--- src/rtl/riv_counter_pkg.sv ---
`default_nettype none
// ============================================================================
//  Module      : riv_counter_pkg
//  Description : Shared types and legal-range limits for the multi-channel
//                down counter (riv_counter_multi / riv_counter_chan).
//  Revision    : 1.0  initial release
// ============================================================================
package riv_counter_pkg;

    // Per-channel run mode: one-shot stops and holds at zero, auto-reload
    // restarts from the loaded value and produces a periodic tick.
    typedef enum logic {
        RIV_CNT_ONESHOT = 1'b0,
        RIV_CNT_AUTO    = 1'b1
    } riv_cnt_mode_e;

    // Legal parameter ranges, enforced at elaboration in the top.
    localparam int unsigned c_WIDTH_MIN    = 2;
    localparam int unsigned c_WIDTH_MAX    = 32;
    localparam int unsigned c_CHANNELS_MIN = 1;
    localparam int unsigned c_CHANNELS_MAX = 16;

endpackage : riv_counter_pkg
`default_nettype wire

--- src/rtl/riv_counter_chan.sv ---
`default_nettype none
// ============================================================================
//  Module      : riv_counter_chan
//  Description : One down-counter channel. Loads a start value and mode,
//                counts down on enable, and either holds at zero (one-shot)
//                or restarts from the loaded value (auto-reload).
//  Ports       : clk, rst      - clock, synchronous active-high reset
//                i_load        - load strobe (priority over i_enable)
//                i_value       - start value, sampled on i_load
//                i_mode        - run mode, sampled on i_load
//                i_enable      - count enable
//                o_count       - current count (registered)
//                o_done        - high while idle at zero
//                o_expire      - one-cycle pulse when a countdown completes
//  Revision    : 1.0  initial release
// ============================================================================
module riv_counter_chan
    import riv_counter_pkg::*;
#(
    parameter int unsigned WIDTH = 16
) (
    input  wire logic             clk,
    input  wire logic             rst,
    input  wire logic             i_load,
    input  wire logic [WIDTH-1:0] i_value,
    input  wire riv_cnt_mode_e    i_mode,
    input  wire logic             i_enable,
    output logic      [WIDTH-1:0] o_count,
    output logic                  o_done,
    output logic                  o_expire
);

    logic [WIDTH-1:0] r_count;
    logic [WIDTH-1:0] r_reload;
    riv_cnt_mode_e    r_mode;
    logic             r_done;
    logic             r_expire;

    logic             w_last;       // the next enabled cycle completes a countdown
    logic [WIDTH-1:0] w_count_dec;

    assign w_last      = (r_count == WIDTH'(1));
    assign w_count_dec = r_count - WIDTH'(1);

    always_ff @(posedge clk) begin
        if (rst) begin
            r_count  <= '0;
            r_reload <= '0;
            r_mode   <= RIV_CNT_ONESHOT;
            r_done   <= 1'b1;
            r_expire <= 1'b0;
        end else if (i_load) begin
            r_count  <= i_value;
            r_reload <= i_value;
            r_mode   <= i_mode;
            r_done   <= (i_value == '0);
            r_expire <= 1'b0;
        end else if (i_enable && !r_done) begin
            // With done low the count is always >= 1, so no wrap is possible.
            if (w_last) begin
                r_expire <= 1'b1;
                if (r_mode == RIV_CNT_AUTO) begin
                    // Reload is non-zero here: a zero load would have set done.
                    r_count <= r_reload;
                end else begin
                    r_count <= '0;
                    r_done  <= 1'b1;
                end
            end else begin
                r_count  <= w_count_dec;
                r_expire <= 1'b0;
            end
        end else begin
            r_expire <= 1'b0;
        end
    end

    assign o_count  = r_count;
    assign o_done   = r_done;
    assign o_expire = r_expire;

endmodule : riv_counter_chan
`default_nettype wire

--- src/rtl/riv_counter_multi.sv ---
`default_nettype none
// ============================================================================
//  Module      : riv_counter_multi
//  Description : CHANNELS independent WIDTH-bit down counters with per-channel
//                load/mode/enable, plus a registered AND of all done flags.
//  Ports       : clk, rst      - clock, synchronous active-high reset
//                i_load        - per-channel load strobe
//                i_value       - per-channel start values, channel i at
//                                [i*WIDTH +: WIDTH]
//                i_mode        - per-channel mode bit (riv_cnt_mode_e)
//                i_enable      - per-channel count enable
//                o_count       - per-channel counts, packed like i_value
//                o_done        - per-channel idle-at-zero level
//                o_expire      - per-channel one-cycle expiry pulse
//                o_all_done    - AND of o_done, one cycle later
//  Revision    : 1.0  initial release
// ============================================================================
module riv_counter_multi
    import riv_counter_pkg::*;
#(
    parameter int unsigned WIDTH    = 16,
    parameter int unsigned CHANNELS = 4
) (
    input  wire logic                      clk,
    input  wire logic                      rst,
    input  wire logic [CHANNELS-1:0]       i_load,
    input  wire logic [CHANNELS*WIDTH-1:0] i_value,
    input  wire logic [CHANNELS-1:0]       i_mode,
    input  wire logic [CHANNELS-1:0]       i_enable,
    output logic      [CHANNELS*WIDTH-1:0] o_count,
    output logic      [CHANNELS-1:0]       o_done,
    output logic      [CHANNELS-1:0]       o_expire,
    output logic                           o_all_done
);

    // Elaboration-time parameter range checks.
    if ((WIDTH < c_WIDTH_MIN) || (WIDTH > c_WIDTH_MAX)) begin : g_bad_width
        $error("riv_counter_multi: WIDTH out of legal range");
    end
    if ((CHANNELS < c_CHANNELS_MIN) || (CHANNELS > c_CHANNELS_MAX)) begin : g_bad_channels
        $error("riv_counter_multi: CHANNELS out of legal range");
    end

    logic [CHANNELS-1:0] w_done;
    logic                r_all_done;

    for (genvar g = 0; g < CHANNELS; g++) begin : g_chan
        riv_counter_chan #(
            .WIDTH    (WIDTH)
        ) u_chan (
            .clk      (clk),
            .rst      (rst),
            .i_load   (i_load[g]),
            .i_value  (i_value[g*WIDTH +: WIDTH]),
            .i_mode   (riv_cnt_mode_e'(i_mode[g])),
            .i_enable (i_enable[g]),
            .o_count  (o_count[g*WIDTH +: WIDTH]),
            .o_done   (w_done[g]),
            .o_expire (o_expire[g])
        );
    end

    // Registered so that o_all_done is glitch-free; lags o_done by one cycle.
    always_ff @(posedge clk) begin
        if (rst) begin
            r_all_done <= 1'b1;
        end else begin
            r_all_done <= &w_done;
        end
    end

    assign o_done     = w_done;
    assign o_all_done = r_all_done;

endmodule : riv_counter_multi
`default_nettype wire

--- config.mk ---
export PLATFORM = ihp-sg13g2
export DESIGN_NAME = riv_counter_multi
export DESIGN_NICKNAME = d
export VERILOG_FILES = /design/src/rtl/riv_counter_pkg.sv /design/src/rtl/riv_counter_chan.sv /design/src/rtl/riv_counter_multi.sv
export SDC_FILE = /design/constraint.sdc
export NUM_CORES = 1
export LEC_CHECK = 0
export BUFFER_PORTS_ARGS = -buffer_cell sg13g2_buf_2
export CORE_UTILIZATION = 55
export CTS_BUF_LIST = sg13g2_buf_8
export DETAILED_ROUTE_END_ITERATION = 6
export HOLD_SLACK_MARGIN = 0.03
export PLACE_DENSITY = 0.77
export SLEW_MARGIN = 10
export SYNTH_ARGS = -nofsm -noshare
export SYNTH_HDL_FRONTEND = slang
export SYNTH_HIERARCHICAL = 1
export SYNTH_SLANG_ARGS = --single-unit
--- constraint.sdc ---
create_clock -name clk -period 1.8 [get_ports clk]
set_clock_uncertainty 0.15 [all_clocks]
set_input_delay 0 -clock clk [delete_from_list [all_inputs] [get_ports clk]]
set_output_delay 0 -clock clk [all_outputs]
set_load 0.02 [all_outputs]
==> results.json, run 1 <==
{
  "outcome": "finished, violations left",
  "violations": "max-fanout violations",
  "tightest_slew_ps": 352,
  "globalplace.congestion": 0.536,
  "final_area_um2": 20100,
  "netlist_area_um2": 14300,
  "numCtsBuffers": 49,
  "pin_count": 151,
  "die_h_um": 196,
  "path_class": "input pin to register",
  "maxSlewViolCount": 0,
  "rr_startpoint": "g_chan[3].u_chan/o_count[3]",
  "holdPathEnd": "g_chan[1].u_chan/r_mode",
  "r2r_setup_slack_ps": 130,
  "reg2reg_depth": 5,
  "cts_hold_buf": 122,
  "synthTopCellsByArea": "dfrbpq_1 (48%), nand2_1 (10%), a21oi_1 (6.9%), o21ai_1 (4.5%), a221oi_1 (3.4%)",
  "report.final.hold_viol_count": 0,
  "postRouteAntennaNets": 0,
  "metal4_usage_pct": 0.612,
  "synth-main-ff-cell": "dfrbpq_1",
  "yosys_warnings": 7,
  "initial_core_util_pct": 56.1,
  "hp-class": "input pin to register",
  "power.density_nw_per_um2": 430,
  "vias_per_cell": 6.02,
  "synth_top_area_share_pct": 48.4,
  "drive_gt1_share_pct": 14.9,
  "place_hpwl_um": 25000,
  "final_nets": 1526,
  "antenna_found_initial": 0,
  "totalWireLength_um": 36300,
  "grt_max_degree": 17,
  "fanout_violations": 1,
  "grt_pass1_wl_um": 56700,
  "io_buffers": 150,
  "cts-root-buf": "buf_8",
  "endpoint_kind": "register",
  "synth_compound_area_share_pct": 17.3,
  "synthMuxAreaShare_pct": 0.382,
  "setup_violations": 0,
  "die_w_um": 196,
  "fin_crit_ps": 1680,
  "die-area_um2": 38400,
  "static-leakage-power_nw": 482,
  "rows": 42,
  "postCtsSetupBuffers": 0,
  "synth_comb_area_leader": "simple AND/OR/NAND/NOR gates",
  "cts_htree_levels": 5,
  "hold_depth": 4,
  "grt_usage_pct": 12.5,
  "syn_to_final_growth_pct": 41.0,
  "clk_path_buf_depth": 3,
  "rsz0062_at_grt": "no",
  "hold_start": "i_mode[1]",
  "netlist_instances": 952,
  "dr.pass1.iters": 5,
  "finalSetupTns_ps": 0,
  "vias": 8781,
  "insertedDiodeCount": 0,
  "cap_violations": 0,
  "numPlacedInstances": 1275,
  "final_cells": 1459,
  "numClockSinks": 141,
  "fmax_ghz": 0.594,
  "tapCellCount": 0,
  "place_area_um2": 16900,
  "critical_path.max_fanout": 8,
  "max-vdd-ir-drop_v": 0.00936,
  "crit_arrival_ps": 1720,
  "seq_area_frac_synth_pct": 48.4,
  "required_ps": 1840,
  "synth.distinct_cells": 30,
  "clkTransAtPathRegs_ps": 30,
  "reg2reg_to": "g_chan[3].u_chan/o_count[7]",
  "busiest_layer": "Metal2",
  "slew_headroom_pct": 86.0,
  "grt_overflow": 0,
  "wl_per_cell_um": 24.9,
  "drc": 0,
  "metal3_usage_pct": 18.1,
  "core_um2": 25500,
  "final_util_pct": 79.0,
  "clk_latency_ps": 310,
  "yosysTopAreaCell": "dfrbpq_1",
  "synthSimpleGateAreaFrac_pct": 27.7,
  "syn_avg_cell_area_um2": 15.0,
  "fin_crit_sh_pct": 93.6,
  "startpoint_type": "input pin",
  "grt_util_metal2_pct": 33.0,
  "cts_tree": "done",
  "grt_pass1_vias": 8649,
  "drtIter0Drc": 629,
  "cts_resized": 0,
  "synthXorXnorAreaFrac_pct": 1.83,
  "ys_seq_elements": 141
}
## cells by family after synthesis
group | Yosys count
simple gates | 449
flops | 141
buf+inv | 94
mux | 3
other cells | 5
xor+xnor | 18
compound gates | 242
## flip-flops by register name, summed over array words and instances (netlist names)
| register | cells |
|---|---|
| g_chan.u_chan/o_count | 64 |
| g_chan.u_chan/o_done | 4 |
| g_chan.u_chan/o_expire | 4 |
| g_chan.u_chan/r_mode | 4 |
| g_chan.u_chan/r_reload | 64 |
| o_all_done | 1 |
## cell usage after synthesis, types with 8 or more instances
cell type	instances
a21o_1	17
a21oi_1	108
a221oi_1	33
a22oi_1	14
and2_1	12
and3_1	9
buf_1	44
dfrbpq_1	141
inv_1	50
nand2_1	196
nand2b_1	16
nand3_1	28
nand4_1	26
nor2_1	50
nor2b_1	24
nor3_1	29
nor4_1	23
nor4_2	8
o21ai_1	70
xnor2_1	11
## layout make-up
cell class / count / area, µm²
flip-flops and latches: 141 / 6910
clock buffers: 49 / 1160
clock inverters: 13 / 70.8
tie cells: 141 / 1020
repair buffers: 353 / 3950
fillers: 1054 / 5340
multi-input cells: 712 / 6730
inverters: 50 / 272
## worst max-delay path, cell delays in order
cell           delay [ps]
dlygate4sd3_1         350
buf_2                 110
buf_1                 190
buf_1                 180
a21oi_1                80
dlygate4sd3_1         390
nor2_1                 50
dlygate4sd3_1         370
## metrics by stage
stage	setup slack (ps)	power, mW	hold slack, ps
final	116	8.65	96.3
after global routing	17.0	8.93	96.1
after CTS	159	8.61	85.4
after detailed placement	177	5.41	34.4
after global placement	212	5.40	28.8
after floorplan	210	5.07	-53.2
## metal layers
| layer | wire (µm) | share of wire [%] |
|---|---|---|
| Metal2 | 18600 | 51 |
| Metal5 | 34 | 0.094 |
| Metal3 | 15000 | 41 |
| Metal4 | 2690 | 7.4 |
## cells in the final DEF, fill, tap and decap left out, types with 11 or more instances in the layout
cell type and n:
a21oi_1 108, inv_1 63, xnor2_1 11, a21o_1 17, buf_8 49, nand2b_1 16, dlygate4sd3_1 122, o21ai_1 70
a22oi_1 14, nor2_1 50, buf_2 156, nor2b_1 24, buf_1 75, nor4_1 23, nand4_1 26, and2_1 12
nand3_1 28, dfrbpq_1 141, a221oi_1 33, tiehi 141, nor3_1 29, nand2_1 196
## worst max path at each step
| stage | cells past startpoint | startpoint | endpoint | slack, ps |
|---|---|---|---|---|
| 2_1_floorplan | 5 | g_chan[0].u_chan/o_count[2] | g_chan[0].u_chan/o_count[10] | 210 |
| 3_3_place_gp | 5 | g_chan[3].u_chan/o_count[3] | g_chan[3].u_chan/o_count[1] | 210 |
| 3_5_place_dp | 5 | g_chan[3].u_chan/o_count[3] | g_chan[3].u_chan/o_count[7] | 180 |
| 4_1_cts | 5 | g_chan[3].u_chan/o_count[3] | g_chan[3].u_chan/o_count[1] | 160 |
| 5_1_grt | 5 | g_chan[3].u_chan/o_count[3] | g_chan[3].u_chan/o_count[8] | 20 |
| 6_report | 8 | i_load[1] | g_chan[1].u_chan/r_reload[1] | 120 |
## power by group
group	switching (mW)	internal (mW)
Clock	1.06	2.01
Combinational	0.555	0.460
Sequential	0.114	4.45
No activity file was read; power rests on OpenSTA's default activity.
==> run 2, diff against run 1 <==
GPL_ROUTABILITY_DRIVEN = 0   (was unset)
REMOVE_ABC_BUFFERS = 1   (was unset)
clock period = 1.69 ns   (was 1.8 ns; I/O delays follow)
==> results.json, run 2 (synthesis results as in run 1) <==
{
  "die_h_um": 196,
  "outcome": "finished, violations left",
  "pwr-share-clk_pct": 35.4,
  "wl_metal4_um": 2420,
  "power.density_nw_per_um2": 457,
  "preCtsSetupSlack_ps": 97.3,
  "cts-root-buf": "buf_8",
  "slew_headroom_pct": 86.8,
  "switchingPower_mw": 1.81,
  "startpoint_type": "register",
  "drtIter0Drc": 739,
  "pin_count": 151,
  "max-vdd-ir-drop_v": 0.0187,
  "grt_pass1_wl_um": 55900,
  "place_hpwl_um": 25300,
  "cp_slowest_stage_delay_ps": 410,
  "grt_pass1_vias": 8580,
  "metal2_length_um": 18500,
  "report.final.hold_viol_count": 0,
  "fmax_ghz": 0.578,
  "violations": "max-fanout violations, negative setup slack",
  "numPlacedInstances": 1282,
  "clk_latency_ps": 310,
  "fin_crit_sh_pct": 102,
  "syn_to_final_growth_pct": 40.7,
  "reg2reg_depth": 6,
  "grt_max_degree": 17,
  "required_ps": 1730,
  "vias_per_cell": 5.90,
  "cellInternalPower_mw": 7.37,
  "numCtsBuffers": 49,
  "drc": 0,
  "cts_htree_levels": 5,
  "tapCellCount": 0,
  "wl_metal3_um": 14700,
  "clk_path_buf_depth": 3,
  "cts_tree": "done",
  "initial_core_util_pct": 56.1,
  "die-area_um2": 38400,
  "fin_ws_ps": -39.5,
  "crit_chain": "nor4_2 > nand4_1 > nor3_2 > nand2_1 > a221oi_1 > dlygate4sd3_1",
  "switching_share_pct": 19.8,
  "cap_violations": 0,
  "cpMaxStageDelayCell": "dlygate4sd3_1",
  "final_nets": 1527,
  "critical_path.max_fanout": 7,
  "hp-class": "input pin to register",
  "totalWireLength_um": 35700,
  "maxSlewViolCount": 0,
  "postRouteAntennaNets": 0,
  "path_class": "register to register",
  "grt_usage_pct": 12.3,
  "dr.pass1.iters": 5,
  "setup_violations": 1,
  "antenna_found_initial": 0,
  "clkTransAtPathRegs_ps": 30,
  "hold_depth": 4,
  "wl_per_cell_um": 24.5,
  "rows": 42,
  "tightest_slew_ps": 331,
  "mostFrequentLayoutCell": "nand2_1",
  "fanout_violations": 1,
  "insertedDiodeCount": 0,
  "layout_common_cells": "nand2_1 (196), buf_2 (158), dfrbpq_1 (141), tiehi (141), dlygate4sd3_1 (115)",
  "rsz0062_at_grt": "yes",
  "grt_overflow": 0,
  "drive_gt1_share_pct": 15.3,
  "crit_arrival_ps": 1770,
  "final.fill_count": 1069,
  "core_um2": 25500,
  "die_w_um": 196,
  "finalSetupTns_ps": -39.5,
  "top_layer": "Metal5",
  "fin_crit_ps": 1730,
  "final_cells": 1460,
  "endpoint_kind": "register",
  "io_buffers": 150,
  "power_frac_comb_pct": 11.7,
  "static-leakage-power_nw": 482,
  "hold_slack_ps": 106,
  "vias": 8619,
  "seq_power_share_pct": 53.0,
  "numClockSinks": 141
}
-- run 2: changes by cell type in the layout (fill, tap and decap cells not counted), sizes merged --
cell and delta:
buf +8, dlygate4sd3 -7
-- run 2: timing repair --
action / CTS / global route
hold buffers: 115 / 0
setup buffers: 0 / 1
resized for setup: 0 / 3
setup endpoints to repair: 0 / 8
hold endpoints to repair: 140 / 0
-- run 2: layer usage --
| layer | track usage, % | vias up |
|---|---|---|
| Metal1 | - | 4319 |
| Metal4 | 0.797 | 9 |
| Metal2 | 32.4 | 3931 |
| Metal3 | 17.7 | 360 |
| Metal5 | 0 | - |
-- run 2: area by class of cell --
type                            count  area [µm²]  share of cell area (%)
Clock inverter                     13        70.8                   0.353
Tie cell                          141        1020                    5.10
Multi-Input combinational cell    712        6740                    33.6
Inverter                           50         274                    1.36
Sequential cell                   141        6910                    34.4
Clock buffer                       49        1160                    5.76
Timing Repair Buffer              354        3910                    19.5
-- run 2: worst paths after layout --
check                                from                     endpoint  slack (ps)
max           g_chan[1].u_chan/o_count[2]  g_chan[1].u_chan/o_count[2]         -40
max reg2reg   g_chan[1].u_chan/o_count[2]  g_chan[1].u_chan/o_count[2]         -40
min                             i_mode[2]      g_chan[2].u_chan/r_mode         110
min reg2reg  g_chan[3].u_chan/r_reload[6]  g_chan[3].u_chan/o_count[6]         140
-- run 2: through the flow --
step / area (µm²) / util, % / power (mW)
2_1_floorplan: 14900 / - / 5.35
3_3_place_gp: 16900 / 66.6 / 5.75
3_5_place_dp: 16900 / 66.6 / 5.76
4_1_cts: 20100 / 78.8 / 9.15
5_1_grt: 20100 / 78.9 / 9.47
6_report: 20100 / 78.9 / 9.18
-- run 2: critical path: cells and delay by family, from the launching register on --
kind,cells,cell delay (ps)
AO/OA/AOI/OAI,1,160
buffers and inverters,1,410
flip-flops,1,240
AND/OR/NAND/NOR,4,650
-- run 2: power by group through the flow --
stage	logic, mW	registers (mW)	clock network [mW]
floorplan	0.428	4.92	0
global placement	0.864	4.89	0
detailed placement	0.873	4.89	0
CTS	1.04	4.86	3.26
global route	1.17	4.88	3.43
finish	1.07	4.86	3.25
